<file path="config.mk">
export PLATFORM = asap7
export DESIGN_NAME = program_sequencer_flat
export DESIGN_NICKNAME = d
export VERILOG_FILES = /design/src/rtl/program_sequencer_if.sv /design/src/rtl/program_sequencer.sv /design/src/flat_wrapper.sv
export SDC_FILE = /design/constraint.sdc
export NUM_CORES = 1
export LEC_CHECK = 0
export ABC_AREA = 1
export BUFFER_PORTS_ARGS = -buffer_cell BUFx2_ASAP7_75t_R
export CAP_MARGIN = 20
export CORE_ASPECT_RATIO = 1.4
export CORE_UTILIZATION = 59
export CORNER = WC
export DETAILED_ROUTE_END_ITERATION = 16
export PLACE_DENSITY = 0.87
export RECOVER_POWER = 100
export SLEW_MARGIN = 5
export SYNTH_ARGS = -nofsm -noshare
export SYNTH_HDL_FRONTEND = slang
export SYNTH_SLANG_ARGS = --single-unit
</file>
<file path="constraint.sdc">
# times in ps, capacitances in fF
create_clock -name clk -period 500 [get_ports clk]
set_input_delay 125 -clock clk [delete_from_list [all_inputs] [get_ports clk]]
set_output_delay 125 -clock clk [all_outputs]
set_load 0.5 [all_outputs]
</file>
<file path="src/rtl/program_sequencer_if.sv">
// Fetch-stage bus between program sequencer, program ROM and ICU.
// master = sequencer side, slave = ROM/ICU/control side.
interface program_sequencer_if #(
  parameter int ADDR_W = 8,
  parameter int DEPTH  = 4
);
  localparam int SP_W = $clog2(DEPTH + 1);

  logic [ADDR_W-1:0] rom_addr;
  logic [ADDR_W+3:0] rom_data;
  logic [3:0]        instruction;
  logic              jmp;
  logic              rtn;
  logic              flag_f;
  logic              resume;
  logic              halted;
  logic [SP_W-1:0]   sp;
  logic              stack_ovf;
  logic              stack_unf;

  modport master (
    output rom_addr,
    output instruction,
    output halted,
    output sp,
    output stack_ovf,
    output stack_unf,
    input  rom_data,
    input  jmp,
    input  rtn,
    input  flag_f,
    input  resume
  );

  modport slave (
    input  rom_addr,
    input  instruction,
    input  halted,
    input  sp,
    input  stack_ovf,
    input  stack_unf,
    output rom_data,
    output jmp,
    output rtn,
    output flag_f,
    output resume
  );
endinterface

</file>
<file path="src/rtl/program_sequencer.sv">
// Program counter with call/return stack and halt-on-NOPF.
// JMP pushes its own address; RTN pops it back into PC.
module program_sequencer #(
  parameter int ADDR_W = 8,
  parameter int DEPTH  = 4
) (
  input logic clk,
  input logic rst_n,
  program_sequencer_if.master bus
);
  localparam int SP_W  = $clog2(DEPTH + 1);
  localparam int IDX_W = (DEPTH > 1) ? $clog2(DEPTH) : 1;

  typedef enum logic {RUN, HALT} state_t;

  state_t            r_state;
  logic [ADDR_W-1:0] r_pc;
  logic [SP_W-1:0]   r_sp;
  logic              r_halted;
  logic              r_ovf;
  logic              r_unf;
  logic [ADDR_W-1:0] r_stack [DEPTH];

  logic [ADDR_W-1:0] w_opnd;
  logic [ADDR_W-1:0] w_pc_inc;
  logic [IDX_W-1:0]  w_top;
  logic [IDX_W-1:0]  w_push;
  logic              w_empty;
  logic              w_full;

  assign w_opnd   = bus.rom_data[ADDR_W+3:4];
  assign w_pc_inc = r_pc + ADDR_W'(1);
  assign w_top    = IDX_W'(r_sp - SP_W'(1));
  assign w_push   = IDX_W'(r_sp);
  assign w_empty  = (r_sp == '0);
  assign w_full   = (r_sp >= SP_W'(DEPTH));

  assign bus.rom_addr    = r_pc;
  assign bus.instruction = bus.rom_data[3:0];
  assign bus.halted      = r_halted;
  assign bus.sp          = r_sp;
  assign bus.stack_ovf   = r_ovf;
  assign bus.stack_unf   = r_unf;

  // Sequencer FSM: PC, stack and halt all update together.
  always_ff @(posedge clk or negedge rst_n) begin
    if (!rst_n) begin
      r_state  <= RUN;
      r_pc     <= '0;
      r_sp     <= '0;
      r_halted <= 1'b0;
      r_ovf    <= 1'b0;
      r_unf    <= 1'b0;
      for (int i = 0; i < DEPTH; i++)
        r_stack[i] <= '0;
    end else begin
      case (r_state)
        RUN: begin
          if (bus.rtn) begin
            if (!w_empty) begin
              r_pc <= r_stack[w_top];
              r_sp <= r_sp - SP_W'(1);
            end else begin
              r_pc  <= w_pc_inc;
              r_unf <= 1'b1;
            end
          end else if (bus.jmp) begin
            r_pc <= w_opnd;
            if (!w_full) begin
              r_stack[w_push] <= r_pc;
              r_sp <= r_sp + SP_W'(1);
            end else begin
              r_ovf <= 1'b1;
            end
          end else if (bus.flag_f) begin
            r_state  <= HALT;
            r_halted <= 1'b1;
          end else begin
            r_pc <= w_pc_inc;
          end
        end
        HALT: begin
          if (bus.resume) begin
            r_pc     <= w_pc_inc;
            r_state  <= RUN;
            r_halted <= 1'b0;
          end
        end
        default: begin
          r_state  <= RUN;
          r_halted <= 1'b0;
        end
      endcase
    end
  end
endmodule

</file>
<file path="src/flat_wrapper.sv">
// flat-port wrapper written by rule: the top's interface ports become plain ports
module program_sequencer_flat 
#(
  parameter int ADDR_W = 8,
  parameter int DEPTH  = 4
)
  (clk, rst_n, bus_rom_addr, bus_instruction, bus_halted, bus_sp, bus_stack_ovf, bus_stack_unf, bus_rom_data, bus_jmp, bus_rtn, bus_flag_f, bus_resume);
  program_sequencer_if #(.ADDR_W(ADDR_W), .DEPTH(DEPTH)) bus_i ();
  input logic clk;
  input logic rst_n;
  output wire logic [$bits(bus_i.rom_addr)-1:0] bus_rom_addr;
  output wire logic [$bits(bus_i.instruction)-1:0] bus_instruction;
  output wire logic [$bits(bus_i.halted)-1:0] bus_halted;
  output wire logic [$bits(bus_i.sp)-1:0] bus_sp;
  output wire logic [$bits(bus_i.stack_ovf)-1:0] bus_stack_ovf;
  output wire logic [$bits(bus_i.stack_unf)-1:0] bus_stack_unf;
  input wire logic [$bits(bus_i.rom_data)-1:0] bus_rom_data;
  input wire logic [$bits(bus_i.jmp)-1:0] bus_jmp;
  input wire logic [$bits(bus_i.rtn)-1:0] bus_rtn;
  input wire logic [$bits(bus_i.flag_f)-1:0] bus_flag_f;
  input wire logic [$bits(bus_i.resume)-1:0] bus_resume;
  assign bus_rom_addr = bus_i.rom_addr;
  assign bus_instruction = bus_i.instruction;
  assign bus_halted = bus_i.halted;
  assign bus_sp = bus_i.sp;
  assign bus_stack_ovf = bus_i.stack_ovf;
  assign bus_stack_unf = bus_i.stack_unf;
  assign bus_i.rom_data = bus_rom_data;
  assign bus_i.jmp = bus_jmp;
  assign bus_i.rtn = bus_rtn;
  assign bus_i.flag_f = bus_flag_f;
  assign bus_i.resume = bus_resume;
  program_sequencer #(.ADDR_W(ADDR_W), .DEPTH(DEPTH)) u_core (.clk(clk), .rst_n(rst_n), .bus(bus_i));
endmodule
</file>
; ---- Word level (Yosys, flattened, before mapping)
; Cells that the tools add are included.
[op_classes]
n_bitwise = 5
addsub = 3
eq_ne = 7
muxes = 26
magnitude_cmp = 4
n_reduce_logical = 9
[ops]
columns = cell, n
row1 = 2-to-1 mux 8 bit, 8
row2 = bitwise mux 32 bit, 1
row3 = binary-select mux 8 bit (select 2 bit), 1
row4 = demux 8 bit (select 2 bit), 1
row5 = case mux 8 bit (2 select lines), 1
row6 = AND reduction 4 bit, 4
row7 = 2-to-1 mux 3 bit, 4
row8 = "inequality test 2 bit, second input constant", 6
row9 = ">= comparator 3 bit, second input constant", 3
row10 = "adder 8 x 1 -> 8 bit, second input constant", 1
row11 = 2-to-1 mux 1 bit, 8
row12 = NOT 2 -> 3 bit, 2
row13 = "inequality test 4 bit, second input constant", 1
row14 = case mux 1 bit (2 select lines), 2
row15 = "adder 3 x 1 -> 3 bit, second input constant", 1
row16 = zero test 3 bit, 1
row17 = "less-than comparator 3 x 1 -> 1 bit, second input constant", 1
row18 = NOT 1 bit, 3
row19 = AND reduction 3 bit, 1
row20 = "subtractor 3 x 1 -> 3 bit, second input constant", 1
row21 = AND reduction 2 bit, 1
row22 = nonzero test 2 bit, 1
row23 = logical AND 1 bit, 1
[word_totals]
regBits = 47
inputBits = 18
out_inout_bits = 18
elab_cells = 64

; ---- Depth between registers and ports, before layout
; Gate-level depths: netlist of the first run.
[depth]
word_depth = 8
mapped_depth = 8
ltp_nobuf = 7

; ---- Worst setup path before layout of the first run
; Ideal clock, no wire load.
[synth_timing]
path_type = reg-to-reg
from = reg u_core.r_sp[1], in the netlist u_core.bus.sp[1]
to = reg u_core.r_stack[3] (netlist name)
period_less_slack_ps = 377.2
slack_ps = 122.8
path_stages_with_launch = 7
n_path_buf = 2
t_arrival_ps = 343.1
setup_ps = 34.1
cell_sequence = DFFASRHQNx1 > BUFx12f > NOR2x1 > NAND2x2 > BUFx6f > NAND2x1 > OA21x2
[synth_via]
elab_chain_cells = 6
word_cells_on_any_way = 10
classes_between = 3 x order compare / 3 x mux / 2 x bitwise / 2 x reduce/logical
[synth_rtl]
columns = element, line_no
row1 = "start, declared", program_sequencer.sv:18  ; logic [SP_W-1:0] r_sp;
row2 = "start signal, assigned", program_sequencer.sv:62  ; r_sp <= r_sp - SP_W'(1);
row3 = "start signal, assigned", program_sequencer.sv:71  ; r_sp <= r_sp + SP_W'(1);
row4 = NOT 2 -> 3 bit (implied by the code), program_sequencer.sv:70  ; r_stack[w_push] <= r_pc;
row5 = >= comparator 3 bit (implied by the code) or less-than comparator 3 x 1 -> 1 bit (tied branches), program_sequencer.sv:70
row6 = logical AND 1 bit (implied by the code), program_sequencer.sv:70
row7 = 2-to-1 mux 8 bit (implied by the code), program_sequencer.sv:70
row8 = demux 8 bit (select 2 bit), program_sequencer.sv:70
row9 = bitwise mux 32 bit, program_sequencer.sv:70
row10 = "end signal, assigned by index", program_sequencer.sv:70
row11 = "end, declared", program_sequencer.sv:22  ; logic [ADDR_W-1:0] r_stack [DEPTH];
; Several ways; a longest one is shown, not always the timed one.
; A chain may end at the register's enable or synchronous reset.

; ---- Final worst setup path of the first run
[layout_timing]
from = reg u_core.r_sp[1], in the netlist u_core.bus.sp[1]
to = reg u_core.r_stack[22] (netlist name)
; Same word-level chain as after synthesis.

==> results_dict.tcl, run 1 <==
set metrics [dict create \
    grt_max_degree 30 \
    die_w_um 9.24 \
    finalSetupViolations 0 \
    cp-end-kind "flop" \
    period_needed_ps 470 \
    grt_pass1_vias 2663 \
    timing.fmax_mhz 2130 \
    numCtsBuffers 5 \
    fp.dieH_um 12.1 \
    start_kind "flop" \
    clk_pin_slew_ps 71 \
    die_area_um2 112 \
    tightest_slew_ps 232 \
    utilization_pct 67.2 \
    cts_setup_buffers 0 \
    syn_inst 311 \
    status "finished clean" \
    numPortBuffers 27 \
    ctsResizeCount 0 \
    max-vdd-ir-drop_mv 2.78 \
    place_congestion 0.548 \
    postCtsHoldBufs 0 \
    avgSynthCellArea_um2 0.139 \
    drtAntennaViolNets 0 \
    vias 2822 \
    dp.cells 449 \
    clock_path_buffers 2 \
    grt-ovfl-total 0 \
    post_drt_wl_per_cell_um 1.70 \
    wl_um 779 \
    rows 37 \
    finalPower_mw 0.457 \
    stdcell_count 457 \
    synth-seq-cells 47 \
    yosysSeqAreaShare_pct 41.1 \
    cts_tree "built" \
    root_buffer "BUFx2" \
    path_class "flop to flop" \
    coreArea_um2 71.7 \
    syn_area_um2 43.3 \
    fin_hold_ws_ps 59.3 \
    drive_gt1_share_pct 26.1 \
    antenna_cells 0 \
    grt_first_pass_wirelength_mm 1.31 \
    slew_headroom_pct 27.5 \
    dr.pass1.iters 3 \
    layout_common_cells "DFFASRHQNx1, TIEHIx1, NOR2x1, INVx1, BUFx2" \
    crit_fanout 16 \
    drc 0 \
    clock-sinks 47 \
    ff2ff_path_depth 4 \
    drt_iter0_markers 40 \
    area_growth_pct 11.2 \
    p_per_area_nw_per_um2 9470 \
    slew_violations 0 \
    initial_core_util_pct 60.4 \
    worst_ep_required_time_ps 563 \
    yosysUniqueCellTypes 29 \
    fin_crit_sh_pct 94.1 \
    clkLatencyLatePin_ps 88 \
    p_leak_nw 422 \
    yosys_warnings 1 \
    hold_path.class "input port to async pin" \
    tns_ps 0 \
    rsz0062_at_grt "false" \
    viasPerCell 6.18 \
    hold_violations 0 \
    max-cap-violations 0 \
    crit_arrival_ps 534 \
    io_pins 36 \
    htreeDepth 2 \
    grt_use_total_pct 9.12 \
    dp_hpwl_um 614 \
    startpoint "u_core.bus.sp[1]" \
    fin_skew_ps 10.1 \
    final_nets 400 \
    reg2reg_from "u_core.bus.sp[1]" \
]
layer usage:
| layer | routed length, µm | track usage, % | up-vias | share of wire (%) |
|---|---|---|---|---|
| M1 | - | - | 1076 | - |
| M2 | 241 | 18.3 | 1559 | 31 |
| M3 | 462 | 21.4 | 153 | 59 |
| M4 | 52 | 1.55 | 30 | 6.7 |
| M5 | 23 | 2.63 | 4 | 3.0 |
| M6 | 0 | 0.112 | 0 | 0 |
| M7 | 0 | 0 | - | 0 |
sequential cells by signal, indices dropped and copies added, names as in the netlist:
name	cells
u_core.r_state	1
u_core.bus.stack_ovf	1
u_core.r_stack	32
u_core.bus.stack_unf	1
u_core.bus.halted	1
u_core.bus.rom_addr	8
u_core.bus.sp	3
power by group:
part           switching [mW]  internal (mW)  total [mW]
logic                   0.126          0.104       0.231
clock network          0.0300         0.0165      0.0465
registers              0.0375          0.142       0.179
total                   0.194          0.262       0.457
through the flow:
step	instance area (µm²)	setup slack (ps)
2_1_floorplan	45.4	123
3_3_place_gp	47.9	68.9
3_5_place_dp	47.9	63.3
4_1_cts	48.6	35.6
5_1_grt	48.2	12.7
6_report	48.2	29.7
kinds of logic (layout without fill, tap and decap cells):
| logic type | after synthesis | after routing | synth area share (%) |
|---|---|---|---|
| AO/OA/AOI/OAI | 95 | 95 | 23.7 |
| XOR/XNOR | 6 | 6 | 2.22 |
| buffers and inverters | 64 | 90 | 10.5 |
| flip-flops | 47 | 47 | 41.1 |
| other | 1 | 47 | 0.101 |
| AND/OR/NAND/NOR | 98 | 98 | 22.4 |
area by class of cell:
cell class              count  area (µm²)
inverters                  46        2.16
tie cells                  47        2.06
flip-flops and latches     47        17.8
clock inverters             2       0.175
clock buffers               6       0.569
well taps                  74        2.16
repair buffers             36        2.64
fillers                   401        23.5
multi-input cells         199        20.6
final timing paths:
path / slack [ps] / to
max in group asynchronous: 270 / u_core.bus.stack_ovf
hold / removal: 59 / u_core.r_stack[23]
min in group clk: 63 / u_core.bus.halted
hold reg to reg: 97 / u_core.bus.stack_unf
setup reg to reg: 30 / u_core.r_stack[22]
setup / recovery: 30 / u_core.r_stack[22]
Yosys cell counts:
cell	n	area (µm²)
AND2x2	9	0.787
AND3x1	3	0.262
AO21x1	23	2.01
AO21x2	17	1.74
AOI21x1	21	2.45
AOI22x1	10	1.46
BUFx12f	3	0.787
BUFx2	8	0.583
BUFx3	1	0.0875
BUFx5	1	0.117
BUFx6f	4	0.583
BUFx8	1	0.175
DFFASRHQNx1	47	17.8
INVx1	39	1.71
INVx2	2	0.117
INVx3	4	0.292
INVx4	1	0.0875
NAND2x1	28	2.45
NAND2x2	7	1.02
NAND3x1	1	0.160
NOR2x1	39	3.41
NOR2x2	5	0.729
NOR3x1	5	0.802
OA21x2	12	1.22
OAI21x1	12	1.40
OR2x2	1	0.0875
TIEHIx1	1	0.0437
XNOR2x2	1	0.160
XOR2x2	5	0.802
critical path, stage by stage (launching register included):
cell and delay (ps):
DFFASRHQNx1 154, INVx1 57, NOR2x1 79, NAND2x2 95, AO21x2 56
Power figures use the tool's default switching activity.
==> run 2, diff against run 1 <==
--- a/config.mk
+++ b/config.mk
@@ -9,10 +9,11 @@
 export BUFFER_PORTS_ARGS = -buffer_cell BUFx2_ASAP7_75t_R
 export CAP_MARGIN = 20
 export CORE_ASPECT_RATIO = 1.4
-export CORE_UTILIZATION = 59
+export CORE_UTILIZATION = 35
 export CORNER = WC
+export CTS_CLUSTER_SIZE = 20
 export DETAILED_ROUTE_END_ITERATION = 16
-export PLACE_DENSITY = 0.87
+export PLACE_DENSITY = 0.59
 export RECOVER_POWER = 100
 export SLEW_MARGIN = 5
 export SYNTH_ARGS = -nofsm -noshare
==> run 2 against run 1 <==
Against the previous run:
- cell count up 5.0%
- register-to-register slack about the same
- critical path depth unchanged
- power up 3.3%
- clock skew down 3.5 ps
- routed wire length up 11%
- critical endpoint is now u_core.r_stack[4]
- largest cell class unchanged
- largest power group unchanged
==> results_dict.tcl, run 2 (synthesis gave the netlist of run 1 again) <==
set metrics [dict create \
    layout_common_cells "DFFASRHQNx1, TIEHIx1, NOR2x1, INVx1, BUFx2" \
    rows 48 \
    post_drt_wl_per_cell_um 1.80 \
    finalSetupViolations 0 \
    grt-busiest-layer "M3" \
    fp.dieH_um 15.2 \
    fin_hold_ws_ps 62.7 \
    grt_use_total_pct 6.38 \
    reg2reg_from "u_core.bus.sp[2]" \
    start_kind "flop" \
    use_m2_pct 12.3 \
    ctsResizeCount 0 \
    htreeDepth 2 \
    hold_path.class "input port to async pin" \
    grt_first_pass_wirelength_mm 1.38 \
    cts_setup_buffers 0 \
    dr.pass1.iters 4 \
    utilization_pct 40.6 \
    p_per_area_nw_per_um2 9590 \
    status "finished clean" \
    grt-ovfl-total 0 \
    drt_iter0_markers 53 \
    rsz0062_at_grt "false" \
    numPortBuffers 27 \
    clk_pin_slew_ps 44 \
    tightest_slew_ps 237 \
    worst_ep_required_time_ps 559 \
    largest_reg_flops 32 \
    path_class "flop to flop" \
    crit_fanout 16 \
    max-vdd-ir-drop_mv 2.00 \
    slowest_stage "DFFASRHQNx1" \
    slew_violations 0 \
    fin_skew_ps 6.58 \
    final_nets 401 \
    cp-end-kind "flop" \
    grtUsagem3_pct 14.9 \
    wl_um 864 \
    cts_tree "built" \
    pre_cts_ws_ps 58.3 \
    clkLatencyLatePin_ps 86 \
    root_buffer "BUFx4" \
    fin_crit_sh_pct 93.9 \
    io_pins 36 \
    p_leak_nw 430 \
    die_w_um 11.4 \
    startpoint "u_core.bus.sp[2]" \
    coreArea_um2 121 \
    period_needed_ps 470 \
    area_growth_pct 13.5 \
    numCtsBuffers 5 \
    drtAntennaViolNets 0 \
    cpPeakStageDelay_ps 131 \
    antenna_cells 0 \
    drc 0 \
    crit_arrival_ps 529 \
    drive_gt1_share_pct 26.3 \
    stdcell_count 480 \
    dp.cells 472 \
    place_congestion 0.538 \
    tns_ps 0 \
    dp_hpwl_um 671 \
    vias 2762 \
    grt_use_m4_pct 1.09 \
    grt_pass1_vias 2635 \
    slew_headroom_pct 25.9 \
    clock-sinks 47 \
    crit_chain "INVx2, NOR2x1, NAND2x1, OA21x2" \
    postCtsHoldBufs 0 \
    max-cap-violations 0 \
    hold_violations 0 \
    timing.fmax_mhz 2130 \
    clock_path_buffers 2 \
    viasPerCell 5.75 \
    largest-register "u_core.r_stack" \
    initial_core_util_pct 35.8 \
    setup_slack_ps 30.5 \
    grt_max_degree 29 \
    die_area_um2 173 \
]
## run 2: cell count changes in the layout (fill, tap and decap cells not counted), sizes merged
cell / before / now
BUF: 42 / 44
INV: 48 / 47
## run 2: worst max-delay path: cells and delay by family (launching register included)
| kind | cells | cell delay [ps] |
|---|---|---|
| AO/OA/AOI/OAI | 1 | 70 |
| buffers and inverters | 1 | 58 |
| AND/OR/NAND/NOR | 2 | 180 |
| flip-flops | 1 | 131 |
## run 2: power by group
part	switching, mW	internal, mW
combinational	0.129	0.104
sequential	0.0372	0.142
clock	0.0307	0.0286
## run 2: final cells by class
type / count / area, µm²
Timing Repair Buffer: 37 / 2.70
Clock buffer: 7 / 0.919
Tie cell: 47 / 2.06
Inverter: 46 / 2.19
Sequential cell: 47 / 17.8
Clock inverter: 1 / 0.117
Tap cell: 96 / 2.80
Fill cell: 632 / 71.9
Multi-Input combinational cell: 199 / 20.6
## run 2: final timing paths
kind / to / slack, ps / depth (start not counted)
worst max-delay path: u_core.r_stack[4] / 30 / 4
worst min-delay path: u_core.r_stack[31] / 63 / 1
worst max register to register: u_core.r_stack[4] / 30 / 4
worst min register to register: u_core.bus.stack_unf / 97 / 2
max in group asynchronous: u_core.bus.rom_addr[4] / 267 / 2
min in group clk: u_core.bus.halted / 70 / 3
## run 2: layer usage
metal / part of all wire, % / wire, µm
M6: 0 / 0
M2: 35 / 306
M5: 3.6 / 31
M4: 3.5 / 30
M3: 57 / 495
M7: 0 / 0
## run 2: stage by stage
stage               power [mW]  cell area [µm²]
floorplan                0.387             45.4
detailed placement       0.421             48.6
CTS                      0.480             49.6
global placement         0.419             48.6
global route             0.492             49.2
finish                   0.472             49.2
==> run 3, diff against run 2 <==
--- a/config.mk
+++ b/config.mk
@@ -9,11 +9,12 @@
 export BUFFER_PORTS_ARGS = -buffer_cell BUFx2_ASAP7_75t_R
 export CAP_MARGIN = 20
 export CORE_ASPECT_RATIO = 1.4
+export CORE_MARGIN = 2.5
 export CORE_UTILIZATION = 35
 export CORNER = WC
 export CTS_CLUSTER_SIZE = 20
 export DETAILED_ROUTE_END_ITERATION = 16
-export PLACE_DENSITY = 0.59
+export PLACE_DENSITY = 0.61
 export RECOVER_POWER = 100
 export SLEW_MARGIN = 5
 export SYNTH_ARGS = -nofsm -noshare
==> constraint.sdc (replaced) <==
# times in ps, capacitances in fF
create_clock -name clk -period 390 [get_ports clk]
set_input_delay 97.5 -clock clk [delete_from_list [all_inputs] [get_ports clk]]
set_output_delay 97.5 -clock clk [all_outputs]
set_load 0.5 [all_outputs]
==> run 3 against run 2 <==
Against the previous run:
- combinational power increased by 58%
- hold slack got worse by 53 ps
- worst setup slack got worse by 21 ps
- cell count increased by 7.3%
- register-to-register slack got worse by 19 ps
- clock-buffer cell count decreased by 2
- sequential share of layout area decreased by 2.4 points
- routed wire length increased by 8.9%
- design area increased by 7.2%
- non-clock buffer count increased by 35
==> results_dict.tcl, run 3 (synthesis gave the netlist of run 1 again) <==
set metrics [dict create \
    setup_slack_ps 9.09 \
    final_nets 436 \
    power.switching_mw 0.271 \
    finalPower_mw 0.645 \
    wl_m3_um 560 \
    io_pins 36 \
    hold_path.class "input port to async pin" \
    start_kind "flop" \
    combPwrFrac_pct 57.3 \
    tightest_slew_ps 233 \
    drt-m2-wl_um 297 \
    cts_tree "built" \
    slew_violations 0 \
    dp.cells 492 \
    grt_first_pass_wirelength_mm 1.48 \
    numPortBuffers 27 \
    worst_ep_required_time_ps 293 \
    r2r-end "u_core.r_stack[18]" \
    place_congestion 0.545 \
    p_per_area_nw_per_um2 12200 \
    antenna_cells 0 \
    root_buffer "BUFx4" \
    wl_um 941 \
    largest_reg_flops 32 \
    clock-sinks 47 \
    crit_arrival_ps 283 \
    max-cap-violations 0 \
    crit_fanout 4 \
    largest-register "u_core.r_stack" \
    max-vdd-ir-drop_mv 2.96 \
    path_class "flop to output port" \
    htreeDepth 2 \
    drive_gt1_share_pct 35.1 \
    viasPerCell 5.73 \
    m4_length_um 42 \
    vias 2950 \
    initial_core_util_pct 35.8 \
    area_growth_pct 21.6 \
    timing.fmax_mhz 2630 \
    post_drt_wl_per_cell_um 1.83 \
    stdcell_count 515 \
    layout_common_cells "BUFx2, DFFASRHQNx1, TIEHIx1, NOR2x1, INVx1" \
    grt_use_total_pct 4.50 \
    finalSetupViolations 0 \
    fin_skew_ps 6.73 \
    period_needed_ps 381 \
    clkLatencyLatePin_ps 87 \
    hold_violations 0 \
    status "finished clean" \
    grt_max_degree 35 \
    dr.pass1.iters 4 \
    p_leak_nw 483 \
    die_w_um 14.4 \
    final_common_cell "BUFx2" \
    p_sw_share_pct 42.0 \
    slew_headroom_pct 27.1 \
    drt_iter0_markers 67 \
    pre_cts_ws_ps 0.575 \
    fp.dieH_um 18.2 \
    rows 48 \
    internal-power_mw 0.374 \
    ff2ff_path_depth 5 \
    reg2reg_from "u_core.r_state" \
    clock_path_buffers 2 \
    worst-r2r-setup-slack_ps 12 \
    grt_pass1_vias 2836 \
    cp-end-kind "output port" \
    clk_pin_slew_ps 46 \
    drtAntennaViolNets 0 \
    dp_hpwl_um 739 \
    fin_crit_sh_pct 97.7 \
    grt-ovfl-total 0 \
    coreArea_um2 121 \
    die_area_um2 262 \
    seqPwrFrac_pct 33.0 \
    drc 0 \
    numCtsBuffers 5 \
    p_clk_share_pct 9.7 \
    fin_hold_ws_ps 9.32 \
]
## run 3: routing by layer
metal | vias up | GRT usage, % | share of wire [%]
M1 | 1148 | - | -
M2 | 1658 | 7.71 | 32
M3 | 104 | 10.9 | 60
M4 | 36 | 1.17 | 4.5
M5 | 4 | 1.61 | 4.3
M6 | 0 | 0.0463 | 0
M7 | - | 0 | 0
## run 3: how the worst max path moves through the flow
| stage | endpoint | slack (ps) | from | depth (start not counted) |
|---|---|---|---|---|
| 2_1_floorplan | u_core.r_stack[3] | 13 | u_core.bus.sp[1] | 6 |
| 3_3_place_gp | u_core.bus.rom_addr[0] | 3 | bus_rtn | 7 |
| 3_5_place_dp | u_core.r_stack[24] | 0.6 | bus_rtn | 7 |
| 4_1_cts | bus_rom_addr[1] | 2 | u_core.bus.rom_addr[1] | 3 |
| 5_1_grt | bus_rom_addr[0] | -2 | u_core.bus.rom_addr[0] | 2 |
| 6_report | bus_rom_addr[0] | 9 | u_core.bus.rom_addr[0] | 2 |
## run 3: worst max-delay path, stage by stage (launching register included)
cell	delay (ps)
DFFASRHQNx1	121
INVx2	38
BUFx2	37
## run 3: final cells by class
type / count / area [µm²]
clock inverters: 3 / 0.481
well taps: 96 / 2.80
tie cells: 47 / 2.06
multi-input cells: 199 / 21.0
clock buffers: 5 / 0.510
inverters: 46 / 2.26
fillers: 660 / 68.4
repair buffers: 72 / 5.79
flip-flops and latches: 47 / 17.8
## run 3: power by group through the flow
| stage | combinational [mW] | sequential [mW] | clock [mW] |
|---|---|---|---|
| floorplan | 0.288 | 0.209 | 0 |
| global placement | 0.341 | 0.218 | 0 |
| detailed placement | 0.343 | 0.218 | 0 |
| CTS | 0.357 | 0.214 | 0.0633 |
| global route | 0.389 | 0.216 | 0.0666 |
| finish | 0.369 | 0.213 | 0.0626 |
## run 3: per-stage QoR
| stage | util (%) | TNS [ps] | instance area, µm² |
|---|---|---|---|
| 2_1_floorplan | - | 0 | 45.4 |
| 3_3_place_gp | 41.6 | 0 | 50.4 |
| 3_5_place_dp | 41.6 | 0 | 50.4 |
| 4_1_cts | 42.9 | 0 | 52.0 |
| 5_1_grt | 43.5 | -1.67 | 52.7 |
| 6_report | 43.5 | 0 | 52.7 |
## run 3: what timing repair did
action                                  in CTS  in global routing
hold buffers                                 0                  0
setup buffers                                5                 10
pin swaps                                    1                  0
resized for setup                            7                  5
endpoints found under the setup margin       7                 10
